<file path="src/rtl/player_mover.sv">
// Frame-gated movement of up to four players on a clamped play area, stepping on a divided tick.
// Optional macro GRID_SNAP_EN restricts moves to the grid lines of a CELL-sized lattice.
module player_mover #(
  parameter int NPLAYERS = 2,
  parameter int W        = 11,
  parameter int DIV      = 2048,
  parameter int STEP     = 1,
  parameter int X_MIN    = 32,
  parameter int X_MAX    = 767,
  parameter int Y_MIN    = 32,
  parameter int Y_MAX    = 567,
  parameter int CELL     = 32
) (
  input  logic                    clk,
  input  logic                    reset_n,
  input  logic                    SOF,
  input  logic                    EOF,
  input  logic                    load,
  input  logic [4*NPLAYERS-1:0]   key,
  output logic [W*NPLAYERS-1:0]   pos_x,
  output logic [W*NPLAYERS-1:0]   pos_y,
  output logic [NPLAYERS-1:0]     moved,
  output logic                    frame_open
);

  localparam int CW = (DIV > 1) ? $clog2(DIV) : 1;
  localparam logic [CW-1:0]       CNT_LAST = CW'(DIV - 1);
  localparam logic signed [W:0]   STEP_W   = (W+1)'(STEP);
  localparam logic signed [W:0]   XMIN_W   = (W+1)'(X_MIN);
  localparam logic signed [W:0]   XMAX_W   = (W+1)'(X_MAX);
  localparam logic signed [W:0]   YMIN_W   = (W+1)'(Y_MIN);
  localparam logic signed [W:0]   YMAX_W   = (W+1)'(Y_MAX);

  if ((CELL < 1) || ((CELL & (CELL - 1)) != 0)) begin : g_bad_cell
    $error("player_mover: CELL must be a power of two");
  end

  typedef enum logic {LOCKED, OPEN} state_t;

  state_t        state, state_next;
  logic [CW-1:0] cnt;
  logic          tick;

  always_ff @(posedge clk or negedge reset_n) begin
    if (!reset_n) state <= LOCKED;
    else          state <= state_next;
  end

  // EOF dominates a coincident SOF so the window still opens.
  always_comb begin
    state_next = state;
    if (EOF)      state_next = OPEN;
    else if (SOF) state_next = LOCKED;
  end

  always_comb begin
    frame_open = (state == OPEN);
    tick       = (state == OPEN) && (cnt == CNT_LAST);
  end

  always_ff @(posedge clk or negedge reset_n) begin
    if (!reset_n)            cnt <= '0;
    else if (EOF)            cnt <= '0;
    else if (state == OPEN)  cnt <= (cnt == CNT_LAST) ? '0 : cnt + 1'b1;
  end

  for (genvar i = 0; i < NPLAYERS; i++) begin : g_player
    localparam logic signed [W-1:0] X0 = ((i == 1) || (i == 2)) ? W'(X_MAX) : W'(X_MIN);
    localparam logic signed [W-1:0] Y0 = ((i == 1) || (i == 3)) ? W'(Y_MAX) : W'(Y_MIN);

    logic signed [W-1:0] px, py;
    logic signed [W:0]   cur_x, cur_y, cand_x, cand_y, nx, ny;
    logic [3:0]          nib;
    logic                allow, change, mv;

    assign nib   = key[4*i +: 4];
    assign cur_x = {px[W-1], px};
    assign cur_y = {py[W-1], py};

    // Only a single pressed key (one low bit) produces a candidate step.
    always_comb begin
      cand_x = cur_x;
      cand_y = cur_y;
      case (nib)
        4'b1110: cand_x = cur_x + STEP_W;
        4'b1101: cand_y = cur_y + STEP_W;
        4'b1011: cand_y = cur_y - STEP_W;
        4'b0111: cand_x = cur_x - STEP_W;
        default: ;
      endcase
    end

`ifdef GRID_SNAP_EN
    localparam logic [W-1:0] CMASK = W'(CELL - 1);
    logic [W-1:0] off_x, off_y;
    assign off_x = px - W'(X_MIN);
    assign off_y = py - W'(Y_MIN);
    assign allow = ((nib == 4'b1110) || (nib == 4'b0111)) ? ((off_y & CMASK) == '0) :
                   ((nib == 4'b1101) || (nib == 4'b1011)) ? ((off_x & CMASK) == '0) : 1'b1;
`else
    assign allow = 1'b1;
`endif

    always_comb begin
      nx = cur_x;
      ny = cur_y;
      if (allow) begin
        if (cand_x > XMAX_W)      nx = XMAX_W;
        else if (cand_x < XMIN_W) nx = XMIN_W;
        else                      nx = cand_x;
        if (cand_y > YMAX_W)      ny = YMAX_W;
        else if (cand_y < YMIN_W) ny = YMIN_W;
        else                      ny = cand_y;
      end
      change = (nx != cur_x) || (ny != cur_y);
    end

    // load wins over a coincident tick and never raises moved.
    always_ff @(posedge clk or negedge reset_n) begin
      if (!reset_n) begin
        px <= X0;
        py <= Y0;
        mv <= 1'b0;
      end else if (load) begin
        px <= X0;
        py <= Y0;
        mv <= 1'b0;
      end else if (tick && change) begin
        px <= nx[W-1:0];
        py <= ny[W-1:0];
        mv <= 1'b1;
      end else begin
        mv <= 1'b0;
      end
    end

    assign pos_x[W*i +: W] = px;
    assign pos_y[W*i +: W] = py;
    assign moved[i]        = mv;
  end

endmodule

</file>
<file path="config.mk">
export PLATFORM = ihp-sg13g2
export DESIGN_NAME = player_mover
export DESIGN_NICKNAME = d
export VERILOG_FILES = /design/src/rtl/player_mover.sv
export SDC_FILE = /design/constraint.sdc
export NUM_CORES = 1
export LEC_CHECK = 0
export BUFFER_PORTS_ARGS = -buffer_cell sg13g2_buf_2
export CORE_MARGIN = 22
export CORE_UTILIZATION = 35
export CTS_BUF_LIST = sg13g2_buf_16
export DETAILED_ROUTE_END_ITERATION = 12
export HOLD_SLACK_MARGIN = 0.03
export PLACE_DENSITY_LB_ADDON = 0.25
export SKIP_CTS_REPAIR_TIMING = 1
export SYNTH_ARGS = -nofsm -noshare
export SYNTH_HDL_FRONTEND = slang
export SYNTH_SLANG_ARGS = --single-unit
</file>
<file path="constraint.sdc">
create_clock -name clk -period 3.7 [get_ports clk]
set_input_delay 0.555 -clock clk [delete_from_list [all_inputs] [get_ports clk]]
set_output_delay 0.555 -clock clk [all_outputs]
set_load 0.02 [all_outputs]
</file>
## Word level (Yosys, flattened, before mapping)

Cells that the tools add are included.

- Input port bits: 13
- Register bits: 58
- Word-level logic and storage cells: 76

- Multiplexer cells: 29
- Add/sub/neg operators: 9
- Reductions and logical operators: 9
- Eq/ne operators: 13
- Magnitude comparators: 8

Operators with widths:

| kind | number |
|---|---|
| 2-to-1 mux 11 bit | 11 |
| 2-to-1 mux 12 bit | 8 |
| one-hot mux 12 bit (2 select lines) | 4 |
| adder 11 x 2 -> 12 bit, second input constant | 4 |
| > comparator 12 x 11 -> 1 bit, second input constant | 4 |
| less-than comparator 12 x 7 -> 1 bit, second input constant | 4 |
| inequality test 12 x 11 -> 1 bit | 4 |
| subtractor 11 x 2 -> 12 bit, second input constant | 4 |
| == test 4 bit, second input constant | 6 |
| adder 11 x 1 -> 11 bit, second input constant | 1 |
| == test 11 bit, second input constant | 1 |
| == test 4 x 3 -> 1 bit, second input constant | 2 |
| nonzero test 2 bit | 4 |
| 2-to-1 mux 1 bit | 6 |
| logical AND 1 bit | 3 |
| logical OR 1 bit | 2 |

## Logic depth before layout (Yosys ltp)

Gate-level depths: netlist (run 1).

- Depth after elaboration: 10
- Gate-level depth with buffers: 19
- Mapped depth without buffers: 12

## Least setup slack after synthesis (run 1)

OpenSTA, ideal clock, no wires.

- Kind: in2reg
- Start point: in key[7]
- End point: reg g_player[1].py[1]
- Cell stages on the path: 16
- Path slack: 1014 ps
- Buffers on the path: 4
- Data arrival time: 2557 ps
- Library setup time: 128 ps
- Path through: buf_8 and2_1 buf_1 nand4_1 nor4_1 xnor2_1 a221oi_1 buf_2 nand4_1 and3_1 or4_1 or4_1 o21ai_1 buf_8 mux2_2 o21ai_1

- Cells in the longest elaborated chain, start to end: 9
- Elaborated cells on any way between the ends: 21

Ends and longest elaborated chain:

| item | line | source |
|---|---|---|
| start: declaration | 19 | `input logic [4*NPLAYERS-1:0] key,` |
| == test 4 x 3 -> 1 bit or == test 4 bit (tied branches) | 84 | `case (nib)` |
| one-hot mux 12 bit (2 select lines) | 84 |  |
| less-than comparator 12 x 7 -> 1 bit, on equally long branches | 109, 112 |  |
| 2-to-1 mux 12 bit, on equally long branches | 109, 112 |  |
| 2-to-1 mux 12 bit, on equally long branches | 108, 111 |  |
| inequality test 12 x 11 -> 1 bit | 115 | `change = (nx != cur_x) \|\| (ny != cur_y);` |
| logical OR 1 bit | 115 |  |
| logical AND 1 bit | 128 | `end else if (tick && change) begin` |
| nonzero test 2 bit (no source line) | -- |  |
| end signal: assignment | 130 | `py <= ny[W-1:0];` |
| end: declaration | 71 | `logic signed [W-1:0] px, py;` |

Several ways; a longest one is shown, not always the timed one. The select of a mux whose other input is x is not followed.
A chain may end at the register's enable or synchronous reset.

## Final worst setup path (run 1)

- Start point: in key[6]
- End point: reg g_player[1].px[1]

- Cells in the longest elaborated chain, start to end: 9
- Elaborated cells on any way between the ends: 21

Ends and longest elaborated chain:

| item | line | source |
|---|---|---|
| == test 4 x 3 -> 1 bit or == test 4 bit (tied branches) | 84 |  |
| one-hot mux 12 bit (2 select lines) | 84 |  |
| less-than comparator 12 x 7 -> 1 bit, on equally long branches | 109, 112 |  |
| 2-to-1 mux 12 bit, on equally long branches | 109, 112 |  |
| 2-to-1 mux 12 bit, on equally long branches | 108, 111 |  |
| inequality test 12 x 11 -> 1 bit | 115 |  |
| logical OR 1 bit | 115 |  |
| logical AND 1 bit | 128 |  |
| nonzero test 2 bit (no source line) | -- |  |
| end signal: assignment | 129 | `px <= nx[W-1:0];` |
| end: declaration | 71 |  |

Several ways; a longest one is shown, not always the timed one. The select of a mux whose other input is x is not followed.

==> flow_summary.toml, run 1 <==
[critical_path]
r2r_start = "g_player[1].py[2]"
critical_path_class = "input pin to flop"
r2r_slack_ps = 700
startpoint = "key[6]"
endpoint = "g_player[1].px[1]"
worstSetupStartpointType = "input pin"
worst_r2r_endpoint = "g_player[1].px[1]"
crit_arrival_ps = 3200
reg2regPathDepth = 15
cp.required_ps = 3720
path_max_fanout = 8
endpoint_kind = "flop"

[grt]
grt_overflow = 0
grt_max_degree = 9
grt_pass1_wl_um = 37400
grt_usage_pct = 6.50
grt_pass1_vias = 5932
antenna_found_initial = 0

[power]
leakage_uw = 1.25
ir_drop_uv = 3620
p_per_area_nw_per_um2 = 129

[sta]
max_freq_mhz = 315
fin_crit_sh_pct = 85.9
drv_slew = 0
period_needed_ps = 3180
layout_setup_ws_ps = 522
hold_violations = 0
relSlewSlack_pct = 83.9
drv_fanout = 0
skew_ps = 3.78
worstMarginPinSlew_ps = 403
fin_tns_setup_ps = 0
rsz0062_at_grt = "no"
setup_viol = 0

[clock_tree]
cts_root_buf = "buf_16"
cts_tree = "built"
cts_sinks = 54
clk_latency_ps = 160
clk_path_buf_depth = 2
numCtsBuffers = 9
htree_num_levels = 3
clk_pin_slew_ps = 20

[synthesis]
yosys-top-cells-count = "73 x nor2_1, 70 x a21oi_1, 67 x o21ai_1"
synthCells = 834
ys.flop_type = "dfrbpq_1"
yosysMostFrequentCell = "nor2_1"
synth-seq-cells = 54
synth_area_leader_cell = "dfrbpq_1"
synthTopCellsByArea = "dfrbpq_1 24%, a21oi_1 5.9%, o21ai_1 5.6%"
synth_top_area_share_pct = 24.5
yosysSeqAreaShare_pct = 24.5
synth_area_um2 = 10800
avgSynthCellArea_um2 = 13.0
yosys_warnings = 1
synth_cell_types = 45

[run_status]
status = "complete, no violations"

[drt]
post_drt_via_cell_ratio = 6.90
drtIter0Drc = 329
drc = 0
avgRoutedWirePerCell_um = 27.2
finalWirelength_um = 23800
drtAntennaViolNets = 0
vias = 6044
drtPass1Iterations = 6

[flow_run]
drv_cap = 0

[cells_and_area]
drive_above_1_share_pct = 13.0
final_util_pct = 36.4
layout.nets = 889
syn_to_final_growth_pct = 2.85
stdcell_area_um2 = 11100
diodes = 0

[floorplan]
core_um2 = 30500
taps = 0
die_x_um = 220
ioPinCount = 60
start_util_pct = 35.4
num_rows = 46
die_area_um2 = 48300
die_h_um = 220

[placed_design]
dpl.hpwl_um = 19200
preCtsSetupSlack_ps = 402
finalWeightedCongestion = 0.503
io_buffer_count = 55
placed_cell_area_um2 = 10700

[hold_path]
hold_path_class = "flop to flop"
hold_depth = 2
[state kept, by name, indices dropped and copies added, names as in the netlist]
| name | flops |
|---|---|
| cnt | 11 |
| g_player.mv | 2 |
| g_player.py | 20 |
| frame_open | 1 |
| g_player.px | 20 |
[logic make-up after synthesis]
kind of cell	Yosys count	share of synthesized area [%]
compound gates	212	20.3
xor+xnor	24	3.22
mux	36	6.12
buf+inv	138	12.7
simple gates	369	33.1
other cells	1	0.0671
flops	54	24.5
[final cells by class]
cell class / instances / area, um^2
Clock buffer: 9 / 408
Fill cell: 2049 / 19400
Tie cell: 4 / 29.0
Sequential cell: 54 / 2650
Inverter: 47 / 279
Timing Repair Buffer: 119 / 965
Clock inverter: 2 / 10.9
Multi-Input combinational cell: 641 / 6780
[how the worst min path moves through the flow]
stage / from / end
after floorplan: cnt[3] / cnt[3]
after global placement: g_player[1].py[2] / g_player[1].py[2]
after detailed placement: g_player[1].py[2] / g_player[1].py[2]
after CTS: g_player[1].py[2] / g_player[1].py[2]
after global routing: g_player[1].py[2] / g_player[1].py[2]
final: g_player[1].py[2] / g_player[1].py[2]
[layout by cell type, fill, tap and decap left out, drive strengths merged]
| cell type | instances |
|---|---|
| nor4 | 28 |
| nor3 | 41 |
| nand3 | 31 |
| a21o | 27 |
| or2 | 14 |
| buf | 128 |
| inv | 49 |
| nand2b | 28 |
| a221oi | 18 |
| nand4 | 19 |
| and2 | 21 |
| nor2b | 18 |
| a22oi | 24 |
| dfrbpq | 54 |
| nand3b | 5 |
| o21ai | 67 |
| xnor2 | 20 |
| and3 | 7 |
| tielo | 4 |
| nand2 | 46 |
| xor2 | 4 |
| nor2 | 77 |
| or4 | 10 |
| a21oi | 76 |
| or3 | 13 |
| mux2 | 36 |
| and4 | 11 |
[power by group]
group          internal, uW  switching, uW
combinational          41.3           68.8
sequential              796           2.45
clock                   355            169
[per-layer routing]
layer / vias up / wire (um) / part of all wire, % / GRT usage [%]
Metal1: 3059 / - / - / -
Metal2: 2821 / 12100 / 51 / 15.6
Metal3: 159 / 11000 / 46 / 10.9
Metal4: 5 / 674 / 2.8 / 0.0368
Metal5: - / 25 / 0.11 / 0
[critical path, stage by stage]
cell      delay [ps]
buf_2            100
nand2b_1         210
nor3_2           160
and3_2           200
o21ai_1           70
a221oi_1         360
nand4_1          270
nand2_1          160
mux2_1           190
or4_1            210
o21ai_1          120
buf_1            210
buf_2            210
inv_8             50
a221oi_1         140
[stage by stage]
step	hold WS [ps]	total power [uW]	std cells
finish	299	1430	876
global route	330	1480	876
CTS	307	1440	876
detailed placement	300	914	865
global placement	306	915	865
floorplan	307	891	837
No activity file was read; power rests on OpenSTA's default activity.
==> run 2: changes to the inputs <==
--- a/config.mk
+++ b/config.mk
@@ -6,6 +6,8 @@
 export NUM_CORES = 1
 export LEC_CHECK = 0
 export BUFFER_PORTS_ARGS = -buffer_cell sg13g2_buf_2
+export CELL_PAD_IN_SITES_DETAIL_PLACEMENT = 1
+export CELL_PAD_IN_SITES_GLOBAL_PLACEMENT = 2
 export CORE_MARGIN = 22
 export CORE_UTILIZATION = 35
 export CTS_BUF_LIST = sg13g2_buf_16
@@ -13,6 +15,7 @@
 export HOLD_SLACK_MARGIN = 0.03
 export PLACE_DENSITY_LB_ADDON = 0.25
 export SKIP_CTS_REPAIR_TIMING = 1
+export SKIP_LAST_GASP = 1
 export SYNTH_ARGS = -nofsm -noshare
 export SYNTH_HDL_FRONTEND = slang
 export SYNTH_SLANG_ARGS = --single-unit
==> run 2 against run 1 <==
Against the previous run: sequential cell count stayed put; sequential power hardly changed; critical endpoint is now g_player[1].px[2]; die area stayed put; via count is 1.2% higher; total power is 0.50% higher; worst setup slack worse by 19 ps; global-route usage is 1.1 points higher; non-clock buffer count is 5 lower; design area is 0.31% lower; highest routed layer is now Metal4; critical path depth stayed put; utilization is 0.11 points lower.
==> flow_summary.toml, run 2 (synthesized netlist as in run 1, its figures left out) <==
[floorplan]
num_rows = 46
ioPinCount = 60
die_h_um = 220
taps = 0
die_area_um2 = 48300
start_util_pct = 35.4
die_x_um = 220
core_um2 = 30500

[critical_path]
endpoint_kind = "flop"
startpoint = "key[6]"
cp.required_ps = 3720
crit_arrival_ps = 3220
critical_path_class = "input pin to flop"
r2r_start = "g_player[1].px[3]"
worstSetupStartpointType = "input pin"
path_max_fanout = 8

[clock_tree]
clk_pin_slew_ps = 20
numCtsBuffers = 9
htree_num_levels = 3
cts_tree = "built"
clk_latency_ps = 170
cts_root_buf = "buf_16"
clk_path_buf_depth = 2
cts_sinks = 54

[cells_and_area]
regArea_um2 = 2650
stdcell_count = 871
drive_above_1_share_pct = 13.2
fillers = 2312
syn_to_final_growth_pct = 2.53
layout.nets = 884
multi_input_area_um2 = 6780
final_common_cell = "nor2_1"
top_regs = "g_player.px x20, g_player.py x20, cnt x11"
mostFrequentLayoutCells = "73 x nor2_1, 70 x a21oi_1, 67 x o21ai_1"
diodes = 0

[placed_design]
finalWeightedCongestion = 0.502
dp_cells = 860
dpl.hpwl_um = 22800
io_buffer_count = 55

[sta]
hold-worst-slack_ps = 330
worstMarginPinSlew_ps = 383
fin_crit_sh_pct = 86.4
hold_violations = 0
rsz0062_at_grt = "no"
drv_fanout = 0
fin_tns_setup_ps = 0
drv_slew = 0
relSlewSlack_pct = 84.7
skew_ps = 4.08
max_freq_mhz = 313
period_needed_ps = 3200
setup_viol = 0

[grt]
grt_pass1_vias = 6249
grt_usage_pct = 7.59
grt_overflow = 0
grt_busiest_layer = "Metal2"
metal3_usage_pct = 11.3
grt_pass1_wl_um = 43300
grtUsagemetal4_pct = 0.0184
grt_use_metal2_pct = 20.0
antenna_found_initial = 0
grt_max_degree = 9

[drt]
finalWirelength_um = 27900
drtIter0Drc = 416
drtAntennaViolNets = 0
vias = 6114
drtPass1Iterations = 4
post_drt_via_cell_ratio = 7.02
drc = 0
avgRoutedWirePerCell_um = 32.0

[hold_path]
hold_path_class = "flop to flop"
min-delay-start = "g_player[1].py[6]"

[run_status]
status = "complete, no violations"

[power]
leakage_uw = 1.17
ir_drop_uv = 2950
total_power_uw = 1440
p_per_area_nw_per_um2 = 130

[flow_run]
drv_cap = 0
run 2: stage by stage:
stage / cell area, um^2 / utilization [%] / setup WS [ps]
after floorplan: 10800 / - / 1010
after global placement: 10700 / 34.9 / 445
after detailed placement: 10700 / 34.9 / 365
after CTS: 11100 / 36.3 / 547
after global routing: 11100 / 36.3 / 264
final: 11100 / 36.3 / 503
run 2: layer usage:
layer / wire length (um) / vias up
Metal1: - / 3046
Metal2: 15300 / 2946
Metal4: 705 / 0
Metal5: 0 / -
Metal3: 11800 / 122
run 2: path summary, 6_finish.rpt:
kind,end,slack [ps],cells past startpoint
min in group asynchronous,g_player[1].px[8],620,1
max in group asynchronous,g_player[0].px[4],2390,4
min,g_player[1].py[6],330,2
max reg2reg,g_player[1].px[2],710,15
max,g_player[1].px[2],500,15
min reg2reg,g_player[1].py[6],330,2
run 2: area by class of cell:
cell class / count / share of cell area (%)
tie: 4 / 0.262
timing repair buffer: 114 / 8.39
inverter: 47 / 2.52
clock inverter: 2 / 0.0982
sequential: 54 / 23.9
clock buffer: 9 / 3.68
multi-input combinational: 641 / 61.2
run 2: power by group:
| group | switching [uW] | internal [uW] | total, uW |
|---|---|---|---|
| registers | 3.48 | 796 | 800 |
| clock network | 171 | 355 | 528 |
| logic | 72.2 | 40.9 | 113 |
| total | 247 | 1190 | 1440 |
run 2: worst max-delay path, stage by stage:
cell,delay (ps)
buf_2,90
nand2b_1,200
nor2_2,230
nand3_1,260
and3_2,190
nor2_2,150
nand4_1,210
nand2_1,150
mux2_1,190
or4_1,200
o21ai_1,240
buf_2,200
buf_2,160
inv_8,40
a221oi_1,130
==> run 3: changes to the inputs <==
--- a/config.mk
+++ b/config.mk
@@ -5,6 +5,7 @@
 export SDC_FILE = /design/constraint.sdc
 export NUM_CORES = 1
 export LEC_CHECK = 0
+export ABC_AREA = 1
 export BUFFER_PORTS_ARGS = -buffer_cell sg13g2_buf_2
 export CELL_PAD_IN_SITES_DETAIL_PLACEMENT = 1
 export CELL_PAD_IN_SITES_GLOBAL_PLACEMENT = 2
==> run 3 against run 2 <==
Against the previous run: die area fell by 1.9%; synthesized cell count increased by 16%; sequential power decreased by 0.6%; total power grew 1.9%; clock power is essentially flat; global-route usage is 0.89 points lower; sequential cell count unchanged; combinational power rose by 32%.
==> flow_summary.toml, run 3 <==
[cells_and_area]
layout.nets = 1048
final_common_cell = "nand2_1"
drive_above_1_share_pct = 15.2
stdcell_count = 1035
syn_to_final_growth_pct = 7.16
mostFrequentLayoutCells = "196 x nand2_1, 119 x nor2_1, 119 x nand3_1"
multi_input_area_um2 = 6590
final_util_pct = 38.4
top_regs = "g_player.px x20, g_player.py x20, cnt x11"
regArea_um2 = 2650
fillers = 2331
diodes = 0

[floorplan]
num_rows = 45
core_um2 = 29500
die_x_um = 218
start_util_pct = 35.8
die_h_um = 218
ioPinCount = 60
taps = 0
die_area_um2 = 47400

[synthesis]
yosys_warnings = 1
yosysMostFrequentCell = "nand2_1"
yosysSeqAreaShare_pct = 25.0
synth_area_leader_cell = "dfrbpq_1"
yosys-top-cells-count = "196 x nand2_1, 119 x nand3_1, 119 x nor2_1"
yosys.area_share.simple_pct = 50.1
synth_cell_types = 31
synth_comb_area_leader = "simple AND/OR/NAND/NOR gates"
synth_compound_area_share_pct = 5.44
synthXorXnorAreaFrac_pct = 6.87
ys.flop_type = "dfrbpq_1"
synth_top_area_share_pct = 25.0
synth-seq-cells = 54
synthTopCellsByArea = "dfrbpq_1 25%, nand2_1 13%, nand3_1 10%"
synthMuxAreaShare_pct = 0
synth_area_um2 = 10600
synthCells = 964
avgSynthCellArea_um2 = 11.0

[hold_path]
min-delay-start = "cnt[10]"
hold_path_class = "flop to flop"
hold_depth = 2
holdPathEnd = "cnt[10]"

[critical_path]
max_stage_delay_ps = 170
critical_path_class = "input pin to flop"
r2r_slack_ps = 820
crit_arrival_ps = 3350
path_max_fanout = 8
crit_path_frequent_cell = "nand2_2"
reg2regPathDepth = 27
cp.required_ps = 3750
endpoint_kind = "flop"
worst_r2r_endpoint = "g_player[1].px[3]"
slowest_stage = "buf_1"
r2r_start = "g_player[1].py[0]"
worstSetupStartpointType = "input pin"

[drt]
drtIter0Drc = 185
avgRoutedWirePerCell_um = 22.8
finalWirelength_um = 23600
drtPass1Iterations = 4
vias = 5964
drc = 0
drtAntennaViolNets = 0
post_drt_via_cell_ratio = 5.76

[sta]
hold_violations = 0
layout_setup_ws_ps = 395
relSlewSlack_pct = 86.4
rsz0062_at_grt = "no"
fin_tns_setup_ps = 0
skew_ps = 4.95
setup_viol = 0
max_freq_mhz = 303
drv_slew = 0
worstMarginPinSlew_ps = 341
drv_fanout = 0
fin_crit_sh_pct = 89.3
period_needed_ps = 3310

[power]
ir_drop_uv = 5690
p_per_area_nw_per_um2 = 130
total_power_uw = 1470
leakage_uw = 1.07

[grt]
grt_overflow = 0
grt_pass1_wl_um = 39000
grt_usage_pct = 6.69
grt_pass1_vias = 6439
antenna_found_initial = 0
grt_max_degree = 9

[clock_tree]
clk_path_buf_depth = 2
htree_num_levels = 3
clk_latency_ps = 170
clk_pin_slew_ps = 20
cts_root_buf = "buf_16"
cts_tree = "built"
cts_sinks = 54
numCtsBuffers = 9

[placed_design]
finalWeightedCongestion = 0.502
dpl.hpwl_um = 19900
preCtsSetupSlack_ps = 184
io_buffer_count = 55
dp_cells = 1024

[flow_run]
drv_cap = 0

[run_status]
status = "complete, no violations"
==> run 3: changes by cell type after synthesis, moves of 32 or more <==
cell	delta
nand3_1	+88
nor2_1	+46
nand2_1	+153
a21oi_1	-48
nand4_1	+32
inv_1	+76
nand2_2	+52
o21ai_1	-37
==> run 3: worst max-delay path by stage <==
stage / slack, ps / startpoint / endpoint
2_1_floorplan: 1030 / key[3] / g_player[0].px[2]
3_5_place_dp: 180 / key[4] / g_player[1].py[7]
5_1_grt: 20 / key[4] / g_player[1].px[5]
6_report: 390 / key[4] / g_player[1].px[3]
4_1_cts: 370 / key[4] / g_player[1].py[7]
3_3_place_gp: 240 / key[4] / g_player[1].py[6]
==> run 3: critical path, delay by kind of cell <==
kind,cells,cell delay (ps)
AO/OA/AOI/OAI,1,90
AND/OR/NAND/NOR,24,2060
XOR/XNOR,1,130
buffers and inverters,5,510
==> run 3: cell families (layout without fill, tap and decap cells) <==
group | Yosys count | in the layout
xor+xnor | 50 | 50
buf+inv | 182 | 250
compound gates | 60 | 60
simple gates | 617 | 617
flops | 54 | 54
other cells | 1 | 4
==> run 3: where the power goes <==
part / internal [uW] / total [uW] / switching (uW)
registers: 794 / 795 / 1.14
clock network: 355 / 525 / 169
logic: 47.5 / 149 / 101
==> run 3: area by class of cell <==
| type | count | area share (%) |
|---|---|---|
| Sequential cell | 54 | 23.4 |
| Multi-Input combinational cell | 727 | 58.2 |
| Clock buffer | 9 | 3.61 |
| Clock inverter | 2 | 0.0962 |
| Inverter | 126 | 6.25 |
| Timing Repair Buffer | 113 | 8.18 |
| Tie cell | 4 | 0.256 |
==> run 3: through the flow <==
stage	hold WS (ps)	instance area, um^2
final	310	11300
after global placement	300	10900
after floorplan	279	10600
after global routing	333	11300
after CTS	312	11300
after detailed placement	305	10900
==> run 3: metal layers <==
metal / up-vias / track usage, % / wire length (um)
Metal5: - / 0 / 6
Metal3: 32 / 10.6 / 10400
Metal1: 3241 / - / -
Metal4: 2 / 0 / 229
Metal2: 2689 / 16.9 / 12900
